[config.mk]
export PLATFORM = ihp-sg13g2
export DESIGN_NAME = mini_alu_sequencer
export DESIGN_NICKNAME = d
export VERILOG_FILES = /design/src/rtl/mini_seq_pkg.sv /design/src/rtl/mini_seq_ret_stack.sv /design/src/rtl/mini_alu_sequencer.sv
export SDC_FILE = /design/constraint.sdc
export NUM_CORES = 1
export LEC_CHECK = 0
export BUFFER_PORTS_ARGS = -buffer_cell sg13g2_buf_2
export CAP_MARGIN = 0
export CORE_UTILIZATION = 30
export DETAILED_ROUTE_END_ITERATION = 10
export PLACE_DENSITY_LB_ADDON = 0.25
export SLEW_MARGIN = 10
export SYNTH_ARGS = -nofsm -noshare
export SYNTH_HDL_FRONTEND = slang
export SYNTH_SLANG_ARGS = --single-unit
[constraint.sdc]
create_clock -name Clock -period 1.5 [get_ports Clock]
set_clock_uncertainty 0.2 [all_clocks]
set_input_delay 0.3 -clock Clock [delete_from_list [all_inputs] [get_ports Clock]]
set_output_delay 0.3 -clock Clock [all_outputs]
set_load 0.05 [all_outputs]
[src/rtl/mini_seq_pkg.sv]
// Shared opcode constants and FSM state encoding for the mini ALU sequencer.
package mini_seq_pkg;

    typedef enum logic [1:0] {
        ST_FETCH    = 2'd0,
        ST_EXEC     = 2'd1,
        ST_LCD_WAIT = 2'd2,
        ST_HALT     = 2'd3
    } state_t;

    localparam logic [3:0] OP_NOP  = 4'd0;
    localparam logic [3:0] OP_ALU  = 4'd1;
    localparam logic [3:0] OP_BRC  = 4'd2;
    localparam logic [3:0] OP_JMP  = 4'd3;
    localparam logic [3:0] OP_LCD  = 4'd4;
    localparam logic [3:0] OP_CALL = 4'd5;
    localparam logic [3:0] OP_RET  = 4'd6;
    localparam logic [3:0] OP_HALT = 4'd7;

endpackage

[src/rtl/mini_seq_ret_stack.sv]
// Return-address stack for CALL/RET; push and pop are ignored when full/empty.
module mini_seq_ret_stack #(
    parameter int DEPTH = 4,
    parameter int W     = 10
) (
    input  logic         Clock,
    input  logic         Reset,
    input  logic         push,
    input  logic         pop,
    input  logic [W-1:0] push_data,
    output logic         full,
    output logic         empty,
    output logic [W-1:0] data
);
    localparam int CNT_W = $clog2(DEPTH + 1);
    localparam int IDX_W = (DEPTH > 1) ? $clog2(DEPTH) : 1;

    logic [W-1:0]     mem [DEPTH];
    logic [CNT_W-1:0] count;
    logic [IDX_W-1:0] wr_idx;
    logic [IDX_W-1:0] top_idx;

    assign full    = (count == CNT_W'(DEPTH));
    assign empty   = (count == '0);
    assign wr_idx  = IDX_W'(count);
    assign top_idx = IDX_W'(count - CNT_W'(1));
    assign data    = empty ? '0 : mem[top_idx];

    always_ff @(posedge Clock) begin
        if (Reset) begin
            count <= '0;
        end else if (push && !full) begin
            count <= count + CNT_W'(1);
        end else if (pop && !empty) begin
            count <= count - CNT_W'(1);
        end
    end

    // Storage needs no reset: only entries below count are ever read.
    always_ff @(posedge Clock) begin
        if (!Reset && push && !full) begin
            mem[wr_idx] <= push_data;
        end
    end

endmodule

[src/rtl/mini_alu_sequencer.sv]
// Instruction sequencer: FETCH/EXEC over a 1-cycle-latency ROM, LCD handshake, HALT.
// Define MINI_SEQ_CALL_STACK_EN to add CALL/RET via a return-address stack.
//
// state       | meaning
// ST_FETCH    | IP presented to ROM, data arrives next cycle
// ST_EXEC     | decode opcode, update IP
// ST_LCD_WAIT | oLcdValid held until iLcdReady
// ST_HALT     | stopped, only Reset leaves
module mini_alu_sequencer
    import mini_seq_pkg::*;
#(
    parameter int ADDR_W      = 10,
    parameter int STACK_DEPTH = 4
) (
    input  logic              Clock,
    input  logic              Reset,
    output logic [ADDR_W-1:0] oInstrAddr,
    input  logic [3:0]        iOpcode,
    input  logic [ADDR_W-1:0] iTarget,
    input  logic              iCond,
    output logic              oRegWrite,
    output logic              oLcdValid,
    input  logic              iLcdReady,
    output logic              oHalted,
    output logic              oFault
);
    state_t            state, state_nxt;
    logic [ADDR_W-1:0] ip, ip_nxt, ip_inc;
    logic              regwrite_nxt;

`ifdef MINI_SEQ_CALL_STACK_EN
    logic              stk_push, stk_pop, stk_full, stk_empty;
    logic [ADDR_W-1:0] stk_data;
    logic              fault_q, fault_set;

    mini_seq_ret_stack #(.DEPTH(STACK_DEPTH), .W(ADDR_W)) u_ret_stack (
        .Clock     (Clock),
        .Reset     (Reset),
        .push      (stk_push),
        .pop       (stk_pop),
        .push_data (ip_inc),
        .full      (stk_full),
        .empty     (stk_empty),
        .data      (stk_data)
    );

    always_ff @(posedge Clock) begin
        if (Reset)          fault_q <= 1'b0;
        else if (fault_set) fault_q <= 1'b1;
    end

    assign oFault = fault_q;
`else
    logic unused_stack_depth;
    assign unused_stack_depth = (STACK_DEPTH == 0);
    assign oFault             = 1'b0;
`endif

    assign ip_inc     = ip + ADDR_W'(1);
    assign oInstrAddr = ip;
    assign oLcdValid  = (state == ST_LCD_WAIT);
    assign oHalted    = (state == ST_HALT);

    always_ff @(posedge Clock) begin
        if (Reset) begin
            state     <= ST_FETCH;
            ip        <= '0;
            oRegWrite <= 1'b0;
        end else begin
            state     <= state_nxt;
            ip        <= ip_nxt;
            oRegWrite <= regwrite_nxt;
        end
    end

    always_comb begin
        state_nxt    = state;
        ip_nxt       = ip;
        regwrite_nxt = 1'b0;
`ifdef MINI_SEQ_CALL_STACK_EN
        stk_push     = 1'b0;
        stk_pop      = 1'b0;
        fault_set    = 1'b0;
`endif
        case (state)
            ST_FETCH: state_nxt = ST_EXEC;
            ST_EXEC: begin
                state_nxt = ST_FETCH;
                ip_nxt    = ip_inc;
                case (iOpcode)
                    OP_ALU: regwrite_nxt = 1'b1;
                    OP_BRC: if (iCond) ip_nxt = iTarget;
                    OP_JMP: ip_nxt = iTarget;
                    OP_LCD: begin
                        state_nxt = ST_LCD_WAIT;
                        ip_nxt    = ip;
                    end
                    OP_HALT: begin
                        state_nxt = ST_HALT;
                        ip_nxt    = ip;
                    end
`ifdef MINI_SEQ_CALL_STACK_EN
                    OP_CALL: begin
                        if (stk_full) begin
                            fault_set = 1'b1;
                            state_nxt = ST_HALT;
                            ip_nxt    = ip;
                        end else begin
                            stk_push = 1'b1;
                            ip_nxt   = iTarget;
                        end
                    end
                    OP_RET: begin
                        if (stk_empty) begin
                            fault_set = 1'b1;
                            state_nxt = ST_HALT;
                            ip_nxt    = ip;
                        end else begin
                            stk_pop = 1'b1;
                            ip_nxt  = stk_data;
                        end
                    end
`endif
                    default: ;
                endcase
            end
            ST_LCD_WAIT: begin
                if (iLcdReady) begin
                    state_nxt = ST_FETCH;
                    ip_nxt    = ip_inc;
                end
            end
            ST_HALT: ;
            default: state_nxt = ST_FETCH;
        endcase
    end

endmodule

Yosys cells after proc, flatten, opt, wreduce, memory -nomap -nowiden
Index checks and enable logic that the tools add are counted.
{"block": "classes", "n_addsub": 1, "n_eq_ne": 10, "muxes": 8, "bitwise": 1, "reduce_logical": 7}
{"cell": "one-hot mux 10 bit (3 select lines)", "n": 1}
{"cell": "two-way mux 10 bit", "n": 2}
{"cell": "one-hot mux 10 bit (2 select lines)", "n": 1}
{"cell": "adder 10 x 1 -> 10 bit, second input constant", "n": 1}
{"cell": "== test 4 x 2 -> 1 bit, second input constant", "n": 2}
{"cell": "== test 4 x 3 -> 1 bit, second input constant", "n": 2}
{"cell": "one-hot mux 2 bit (3 select lines)", "n": 1}
{"cell": "== test 2 bit, second input constant", "n": 2}
{"cell": "== test 4 x 1 -> 1 bit, second input constant", "n": 1}
{"cell": "one-hot mux 2 bit (2 select lines)", "n": 1}
{"cell": "OR reduction 2 bit", "n": 2}
{"cell": "AND reduction 3 bit", "n": 1}
{"cell": "nonzero test 3 bit", "n": 1}
{"cell": "== test 2 x 1 -> 1 bit, second input constant", "n": 1}
{"cell": "zero test 2 bit", "n": 1}
{"cell": "two-way mux 2 bit", "n": 1}
{"cell": "inequality test 2 x 1 -> 1 bit, second input constant", "n": 1}
{"cell": "inequality test 2 bit, second input constant", "n": 1}
{"cell": "AND reduction 2 bit", "n": 1}
{"cell": "nonzero test 2 bit", "n": 1}
{"cell": "two-way mux 1 bit", "n": 1}
{"cell": "NOT 1 bit", "n": 1}
{"block": "totals", "reg_bits": 13, "in_bits": 18, "out_inout_bits": 14, "word_cells": 30}

Longest topological paths before layout
Gate-level depths: netlist of run 1.
{"block": "depth", "word_depth": 4, "mapped_depth": 7}

Worst setup path after synthesis of run 1
Ideal clock, no wire load.
{"block": "synth_path", "path_type": "reg2reg", "startpoint": "reg ip[0] (netlist: oInstrAddr[0])", "endpoint": "reg ip[7] (netlist: oInstrAddr[7])", "setup_ns": 0.124, "arrival_ns": 0.955, "path_slack_ns": 0.222, "stages_incl_launch_ff": 6, "path_cell_list": "dfrbpq_1 -> and4_1 -> and3_1 -> a21oi_1 -> o21ai_1 -> o21ai_1"}
{"block": "synth_between", "elab_chain_cells": 4}
{"element": "start, declared", "line": "mini_alu_sequencer.sv:28", "source": "logic [ADDR_W-1:0] ip, ip_nxt, ip_inc;"}
{"element": "start signal, assigned", "line": "mini_alu_sequencer.sv:71", "source": "ip <= ip_nxt;"}
{"element": "adder 10 x 1 -> 10 bit (*)", "line": "mini_alu_sequencer.sv:59", "source": "assign ip_inc = ip + ADDR_W'(1);"}
{"element": "two-way mux 10 bit", "line": "mini_alu_sequencer.sv:92", "source": "OP_BRC: if (iCond) ip_nxt = iTarget;"}
{"element": "one-hot mux 10 bit (3 select lines)", "line": "mini_alu_sequencer.sv:90", "source": "case (iOpcode)"}
{"element": "one-hot mux 10 bit (2 select lines) (*)", "line": "mini_alu_sequencer.sv:85", "source": "case (state)"}
Mark *: on every way between the ends. The rest lies on a longest branch, timed or not. The select of a mux whose other input is x is not followed.
A chain may end at the register's enable or synchronous reset.

Final worst setup path of run 1
{"block": "layout_path", "startpoint": "reg state[1]", "endpoint": "reg ip[4] (netlist: oInstrAddr[4])"}
{"block": "layout_between", "elab_chain_cells": 3}
{"element": "start, declared", "line": "mini_alu_sequencer.sv:27", "source": "state_t state, state_nxt;"}
{"element": "start signal, assigned", "line": "mini_alu_sequencer.sv:70", "source": "state <= state_nxt;"}
{"element": "== test 2 x 1 -> 1 bit or == test 2 bit (tied branches)", "line": "mini_alu_sequencer.sv:85"}
{"element": "inequality test 2 bit (no source line) (tied with other cells)"}
{"element": "AND reduction 3 bit (no source line)"}
Several ways; a longest one is shown, not always the timed one.

==> metrics.csv, run 1 <==
metric,value,unit
fmax,0.743,GHz
Syn-to-layout area delta,26.1,%
grt Metal2 use,12.0,%
Max-Cap Viols,0,
Startpoint Class,register,
max-fanout violation count,0,
total grt overflow,0,
static leakage,186,nW
cts bufs inserted,3,
grt Metal3 use,5.78,%
fill cell count,333,
most common cell in the netlist,o21ai_1,
"Seq/Total Area, Yosys",40.3,%
Top Ports,32,
GR Util All Layers,4.25,%
crit-path cells,nor2b_2 > nor4_2 > buf_1 > nor2_1 > o21ai_1 > a21oi_1,
Most Crowded Layer GR,Metal2,
PostCTS Resize Cnt,0,
Routed WL,3.41,mm
Tapcell Cnt,0,
PnR Total Power,0.000745,W
Sink Count,13,
fin crit share,89.8,%
DR pass1 iterations,4,
crit path capture type,register,
crit-path max FO,8,
pre-CTS WS,0.0279,ns
Metal4 Usage GRT,0,%
status,"complete, no violations",
Port Buffers,30,
final setup margin,0.153,ns
largest area contributor in the netlist,dfrbpq_1,
postcts setup bufs,0,
vias per inst,5.28,
RSZ-0062 raised after global routing,no,
Post-Syn Area,1580,um^2
CP max stage delay,0.24,ns
critical path arrival,1.20,ns
ranking of synthesized cells by area,"dfrbpq_1, o21ai_1, nor2_1",
#FFs+latches synth,13,
relative slew slack,90.6,%
Clock Tree Buf Depth,2,
antenna fix cells,0,
Top delay family on crit path,simple AND/OR/NAND/NOR gates,
antenna-violating nets left,0,
initial core utilization,32.2,%
clk slew on worst S/H paths,0.05,ns
Vert. Die Dim,108,um
fin crit period,1.35,ns
die area,11600,um^2
# H-tree levels,1,
final setup vio count,0,
Core Box Area,4900,um^2
prevailing post-synth register cell,dfrbpq_1,
Avg WL per Cell,20.7,um
DRC viols,0,
routed via count,872,
CTS tree,built,
first-pass GRT wire length,5.32,mm
yosys warns,1,
Clk Tree Root Cell,buf_4,
Hold Worst Slack,0.105,ns
Post-Layout Inst Area,1990,um^2
# hold bufs at CTS,0,
total negative slack,0,ns
Worst EP required,1.36,ns
syn_area_per_cell,13.7,um^2
peak supply drop,1.22,mV
fin. max-slew vios,0,
HPWL after DPL,2.82,mm
hold crit path type,primary input to register,
final hold violation count,0,
list of most frequent post-synthesis cells,"o21ai_1, nor2_1, dfrbpq_1, a21oi_1, nor3_1",
post-synth top area share,40.3,%
Slowest cell on crit path,nor4_2,
RePlAce Congestion,0.454,
Layout Nets,184,
Syn Inst Count,115,
crit path buf inv count,1,
Die W,108,um
site row count,18,
"Cell Area, Placed",1940,um^2
share of post-route cells with drive strength above 1,21.8,%
iteration-0 DRC count of the detailed router,36,
largest net degree at the start of global routing,9,
initial antenna violation count,0,
Pwr Density,374,nW/um^2
number of global-route vias before repair,870,
worst skew pair latency,0.18,ns
post-synth cell types,26,
Crit Path Category,register to register,
actual slew at the worst max-slew pin,0.237,ns
cell families (layout without fill, tap and decap cells):
group	after synthesis	in the layout	synth area share, %
and+or+nand+nor	55	55	31.7
DFF	13	13	40.3
xor gates and xnor gates	1	1	0.920
other	2	14	0.920
AOI/OAI and AO/OA	33	33	19.9
buffers and inverters	11	49	6.21
stage by stage:
stage | instances | util, %
2_1_floorplan | 127 | -
3_3_place_gp | 161 | 39.6
3_5_place_dp | 161 | 39.6
4_1_cts | 165 | 40.6
5_1_grt | 165 | 40.6
6_report | 165 | 40.6
flip-flops by register name, summed over array words and instances (netlist names):
| name | cells |
|---|---|
| oRegWrite | 1 |
| state | 2 |
| oInstrAddr | 10 |
cell type report:
cell class / count / area (um^2) / area share [%]
clock buffer: 3 / 43.5 / 2.19
clock inverter: 1 / 5.44 / 0.273
inverter: 5 / 27.2 / 1.37
multi-input combinational: 89 / 829 / 41.7
sequential: 13 / 637 / 32.0
tie: 14 / 102 / 5.10
timing repair buffer: 40 / 347 / 17.4
worst paths after layout:
kind,from,to,slack [ns],cells past startpoint
max,state[1]$_SDFFE_PP0P_,oInstrAddr[4]$_SDFFE_PP0P_,0.15,6
min,Reset,oInstrAddr[2]$_SDFFE_PP0P_,0.11,2
max reg2reg,state[1]$_SDFFE_PP0P_,oInstrAddr[4]$_SDFFE_PP0P_,0.15,6
min reg2reg,state[0]$_SDFFE_PP0P_,state[1]$_SDFFE_PP0P_,0.16,2
per-layer routing:
metal   share of wire [%]  wire [um]
Metal2                 62       2100
Metal3                 37       1280
Metal4               0.88         30
Metal5                  0          0
placed cells by master, fill, tap and decap left out:
cell      instances
and2_1            7
and4_1            2
xor2_1            1
and3_1            1
nand2_1           5
nor2b_1           6
nor4_2            1
a22oi_1           5
nor3_1            8
or2_1             1
dfrbpq_1         13
buf_4             3
nand2b_1          4
inv_1             6
tiehi            13
o21ai_1          19
tielo             1
buf_1             9
nand4_1           3
buf_2            31
a221oi_1          1
nor2b_2           1
nor2_1           14
a21oi_1           8
nand3_1           2
worst reg2reg max path: stages, from the launching register on:
cell	delay, ns
dfrbpq_1	0.22
nor2b_2	0.11
nor4_2	0.24
buf_1	0.21
nor2_1	0.08
o21ai_1	0.09
a21oi_1	0.08
power breakdown:
group          total, W  internal [W]  switching [W]
logic          0.000101     0.0000376      0.0000630
clock network  0.000155     0.0000760      0.0000794
registers      0.000489      0.000480     0.00000906
(Power assumes the default switching activity.)
==> run 2, diff against run 1 <==
--- a/config.mk
+++ b/config.mk
@@ -9,7 +9,6 @@
 export CAP_MARGIN = 0
 export CORE_UTILIZATION = 30
 export DETAILED_ROUTE_END_ITERATION = 10
-export PLACE_DENSITY_LB_ADDON = 0.25
 export SLEW_MARGIN = 10
 export SYNTH_ARGS = -nofsm -noshare
 export SYNTH_HDL_FRONTEND = slang
==> run 2 against run 1 <==
  * Clock power barely moved
  * Routed wire length up 3.1%
  * Count of clock-buffer cells in the layout is the same
  * Setup slack better by 0.022 ns
  * First-iteration DRC count rose by 130%
  * Final cell count shrank 1.2%
  * Highest routed layer unchanged
  * Combinational power about the same
  * Sequential power barely moved
==> metrics.csv, run 2 (same netlist as run 1, synthesis figures left out) <==
metric,value,unit,change
Top Ports,32,,unchanged
status,"complete, no violations",,
postcts setup bufs,0,,unchanged
Sink Count,13,,unchanged
peak supply drop,2.34,mV,+91%
Clock Tree Buf Depth,2,,unchanged
crit-path max FO,8,,unchanged
Crit Path Category,register to register,,
initial antenna violation count,0,,unchanged
Die W,108,um,unchanged
Port Buffers,30,,unchanged
PnR Total Power,0.000747,W,+0.16%
site row count,18,,unchanged
crit path capture type,register,,
clk slew on worst S/H paths,0.05,ns,about the same
Setup crit start,state[1]$_SDFFE_PP0P_,,
iteration-0 DRC count of the detailed router,82,,+130%
fmax,0.755,GHz,+1.7%
Routed WL,3.51,mm,+3.1%
wire length on Metal2,1.98,mm,-5.7%
number of flip-flops in the largest register,10,,unchanged
hold path endpoint,oInstrAddr[4]$_SDFFE_PP0P_,,
R2R Path End,oInstrAddr[5]$_SDFFE_PP0P_,,
routed via count,889,,+1.9%
total grt overflow,0,,unchanged
most frequent cells in the layout,"buf_2, o21ai_1, nor2_1",,
fin cells,163,,-1.2%
Startpoint Class,register,,
static leakage,183,nW,-1.6%
die area,11600,um^2,unchanged
total negative slack,0,ns,unchanged
HPWL after DPL,2.85,mm,+1.2%
DRC viols,0,,unchanged
fin crit period,1.32,ns,-0.0222 ns
worst hold path depth,2,,unchanged
number of global-route vias before repair,937,,+7.7%
largest net degree at the start of global routing,9,,unchanged
R2R Setup Slk,0.18,ns,+0.02 ns
max-fanout violation count,0,,unchanged
Reg-to-Reg Start,state[1]$_SDFFE_PP0P_,,
first-pass GRT wire length,5.80,mm,+8.9%
Avg WL per Cell,21.6,um,+4.3%
register area,637,um^2,unchanged
worst skew pair latency,0.18,ns,about the same
critical path arrival,1.18,ns,-0.02 ns
Worst EP required,1.36,ns,about the same
hold crit path type,primary input to register,,
area of the multi-input gates,829,um^2,unchanged
relative slew slack,92.6,%,+2.1 points
dpl cells,159,,-1.2%
share of post-route cells with drive strength above 1,23.3,%,+1.5 points
antenna fix cells,0,,unchanged
Worst R2R Path Depth,7,,+1
DR pass1 iterations,4,,unchanged
"commonest non-fill, non-tap cell in the layout",buf_2,,
fill cell count,343,,+3.0%
# hold bufs at CTS,0,,unchanged
PostCTS Resize Cnt,0,,unchanged
GR Util All Layers,4.59,%,+0.34 points
Core Box Area,4900,um^2,unchanged
Max-Cap Viols,0,,unchanged
vias per inst,5.45,,+3.2%
fin. max-slew vios,0,,unchanged
final hold violation count,0,,unchanged
cts bufs inserted,3,,unchanged
WL Metal4,52,um,+73%
Clk Tree Root Cell,buf_4,,
CTS tree,built,,
Tapcell Cnt,0,,unchanged
Layout Nets,182,,-1.1%
# H-tree levels,1,,unchanged
fin crit share,88.3,%,-1.5 points
hold wc startpoint,Reset,,
antenna-violating nets left,0,,unchanged
Syn-to-layout area delta,26.3,%,
WL Metal3,1.48,mm,+16%
Vert. Die Dim,108,um,unchanged
Pwr Density,374,nW/um^2,about the same
initial core utilization,32.2,%,unchanged
RePlAce Congestion,0.507,,+12%
final setup vio count,0,,unchanged
post-layout util,40.7,%,+0.074 points
actual slew at the worst max-slew pin,0.185,ns,-0.0517 ns
RSZ-0062 raised after global routing,no,,
[run 2: cell types whose count changed in the layout (fill, tap and decap cells not counted)]
| cell | previous run | this run |
|---|---|---|
| buf_1 | 9 | 5 |
| buf_2 | 31 | 32 |
| buf_8 | 0 | 1 |
[run 2: how the worst max path moves through the flow]
stage,to,slack (ns),cells after the start
finish,oInstrAddr[5]$_SDFFE_PP0P_,0.18,7
detailed placement,oInstrAddr[4]$_SDFFE_PP0P_,0.05,8
floorplan,oInstrAddr[7]$_SDFFE_PP0P_,0.22,5
global route,oInstrAddr[5]$_SDFFE_PP0P_,0.08,7
CTS,oInstrAddr[4]$_SDFFE_PP0P_,0.18,7
global placement,oInstrAddr[4]$_SDFFE_PP0P_,0.08,8
[run 2: layout make-up]
type                            instances  area share [%]
Clock buffer                            3            2.18
Clock inverter                          1           0.273
Inverter                                5            1.36
Multi-Input combinational cell         89            41.6
Sequential cell                        13            31.9
Tie cell                               14            5.10
Timing Repair Buffer                   38            17.6
[run 2: where the power goes]
group          switching, W  internal, W  total (W)
logic             0.0000639    0.0000383   0.000102
clock network     0.0000788    0.0000760   0.000155
registers        0.00000930     0.000480   0.000490
total              0.000152     0.000594   0.000747
[run 2: critical path, stage by stage, from the launching register on]
cell,delay [ns]
dfrbpq_1,0.21
nor2b_2,0.11
nor4_2,0.16
buf_8,0.12
buf_1,0.16
nor2b_1,0.06
o21ai_1,0.10
a21oi_1,0.09
[run 2: through the flow]
step | area [um^2] | setup slack, ns | hold WS [ns]
global route | 1990 | 0.0848 | 0.112
CTS | 1990 | 0.178 | 0.105
global placement | 1950 | 0.0780 | 0.135
detailed placement | 1950 | 0.0494 | 0.143
finish | 1990 | 0.175 | 0.104
floorplan | 1670 | 0.222 | 0.117
[run 2: per-layer routing]
metal / part of all wire [%] / global-route usage [%] / vias up
Metal1: - / - / 491
Metal2: 56 / 12.6 / 381
Metal3: 42 / 6.52 / 17
Metal4: 1.5 / 0 / 0
Metal5: 0 / 0 / -
==> run 3, diff against run 2 <==
--- a/config.mk
+++ b/config.mk
@@ -9,6 +9,7 @@
 export CAP_MARGIN = 0
 export CORE_UTILIZATION = 30
 export DETAILED_ROUTE_END_ITERATION = 10
+export PLACE_DENSITY = 0.58
 export SLEW_MARGIN = 10
 export SYNTH_ARGS = -nofsm -noshare
 export SYNTH_HDL_FRONTEND = slang
==> run 3 against run 2 <==
  * Total power is 0.38% higher
  * Flip-flop and latch count stayed put
  * Die area stayed put
  * Critical path type unchanged
  * Critical endpoint is now oInstrAddr[0]$_SDFFE_PP0P_
  * Largest cell class unchanged
  * Highest routed layer unchanged
==> metrics.csv, run 3 (same netlist as run 1, synthesis figures left out) <==
metric,value,unit,change
crit-path cells,nor2b_2 > nor4_2 > buf_8 > buf_1 > a21oi_1 > a221oi_1,,
Vert. Die Dim,108,um,unchanged
CTS tree,built,,
Port Buffers,30,,unchanged
actual slew at the worst max-slew pin,0.181,ns,-0.00400 ns
Core Box Area,4900,um^2,unchanged
hold crit path type,primary input to register,,
fin. max-slew vios,0,,unchanged
Startpoint Class,register,,
"Cell Area, Placed",1960,um^2,+0.75%
crit path capture type,register,,
"commonest non-fill, non-tap cell in the layout",buf_2,,
Worst R2R Path Depth,6,,-1
total negative slack,0,ns,unchanged
Die W,108,um,unchanged
initial antenna violation count,0,,unchanged
initial core utilization,32.2,%,unchanged
max-fanout violation count,0,,unchanged
# H-tree levels,1,,unchanged
CP max stage delay,0.21,ns,about the same
fmax,0.756,GHz,+0.14%
Crit Path Category,register to register,,
DR pass1 iterations,4,,unchanged
crit-path max FO,8,,unchanged
Clock Tree Buf Depth,2,,unchanged
total grt overflow,0,,unchanged
largest net degree at the start of global routing,9,,unchanged
share of post-route cells with drive strength above 1,23.0,%,-0.28 points
DRC viols,0,,unchanged
Max-Cap Viols,0,,unchanged
HPWL after DPL,2.88,mm,+0.83%
Avg WL per Cell,21.5,um,-0.12%
worst hold path depth,2,,unchanged
iteration-0 DRC count of the detailed router,54,,-34%
site row count,18,,unchanged
Sink Count,13,,unchanged
relative slew slack,92.8,%,+0.16 points
postcts setup bufs,0,,unchanged
Slowest cell on crit path,dfrbpq_1,,
cts bufs inserted,3,,unchanged
number of flip-flops in the largest register,10,,unchanged
Layout Nets,184,,+1.1%
vias per inst,5.59,,+2.6%
Syn-to-layout area delta,27.2,%,
critical path arrival,1.15,ns,-0.03 ns
Routed WL,3.55,mm,+1.1%
fin crit share,88.2,%,-0.12 points
clk slew on worst S/H paths,0.05,ns,about the same
static leakage,185,nW,+0.76%
Post-Layout Inst Area,2010,um^2,+0.73%
first-pass GRT wire length,5.62,mm,-3.0%
antenna fix cells,0,,unchanged
# hold bufs at CTS,0,,unchanged
Worst EP required,1.33,ns,-0.03 ns
RSZ-0062 raised after global routing,no,,
routed via count,923,,+3.8%
Top Ports,32,,unchanged
worst skew pair latency,0.18,ns,about the same
RePlAce Congestion,0.489,,-3.6%
Tapcell Cnt,0,,unchanged
fin crit period,1.32,ns,-0.00179 ns
Clk Tree Root Cell,buf_4,,
number of global-route vias before repair,927,,-1.1%
final hold violation count,0,,unchanged
GR Util All Layers,4.54,%,-0.055 points
peak supply drop,1.47,mV,-37%
PostCTS Resize Cnt,0,,unchanged
most frequent cells in the layout,"buf_2, o21ai_1, nor2_1",,
final setup vio count,0,,unchanged
die area,11600,um^2,unchanged
Pwr Density,373,nW/um^2,-0.35%
antenna-violating nets left,0,,unchanged
status,"complete, no violations",,
==> run 3: changes by cell type in the layout (fill, tap and decap cells not counted) <==
cell and change:
buf_1 +2
==> run 3: final timing paths <==
check	slack (ns)	from	end
max	0.18	state[1]$_SDFFE_PP0P_	oInstrAddr[0]$_SDFFE_PP0P_
min	0.10	Reset	oInstrAddr[4]$_SDFFE_PP0P_
max reg2reg	0.18	state[1]$_SDFFE_PP0P_	oInstrAddr[0]$_SDFFE_PP0P_
min reg2reg	0.16	oInstrAddr[5]$_SDFFE_PP0P_	oInstrAddr[5]$_SDFFE_PP0P_
==> run 3: final cells by class <==
cell class / instances / area [um^2]
multi-input cells: 89 / 829
fillers: 335 / 2890
inverters: 5 / 27.2
clock buffers: 3 / 43.5
flip-flops and latches: 13 / 637
clock inverters: 1 / 5.44
repair buffers: 40 / 365
tie cells: 14 / 102
==> run 3: where the power goes <==
part           switching (W)  total [W]  internal (W)
Sequential        0.00000997   0.000490      0.000480
Clock              0.0000794   0.000156     0.0000760
Combinational      0.0000644   0.000104     0.0000393
==> run 3: worst max-delay path: cells and delay by family, from the launching register on <==
kind,cells,cell delay (ns)
DFF,1,0.21
buffers and inverters,2,0.24
and+or+nand+nor,2,0.28
AOI/OAI and AO/OA,2,0.24
==> run 3: per-stage QoR <==
stage | utilization [%] | hold slack [ns] | worst slack, ns | instances | power (W)
final | 41.0 | 0.103 | 0.177 | 165 | 0.000749
after global routing | 41.0 | 0.107 | 0.0538 | 165 | 0.000781
after CTS | 41.0 | 0.0972 | 0.189 | 165 | 0.000755
after detailed placement | 40.0 | 0.152 | 0.0713 | 161 | 0.000599
after global placement | 40.0 | 0.144 | 0.0961 | 161 | 0.000596
after floorplan | - | 0.117 | 0.222 | 127 | 0.000559
==> run 3: layer usage <==
metal / vias to the layer above / routed length (um) / global-route usage (%)
Metal4: 0 / 52 / 0
Metal3: 16 / 1600 / 7.20
Metal1: 496 / - / -
Metal2: 411 / 1900 / 11.5
Metal5: - / 0 / 0
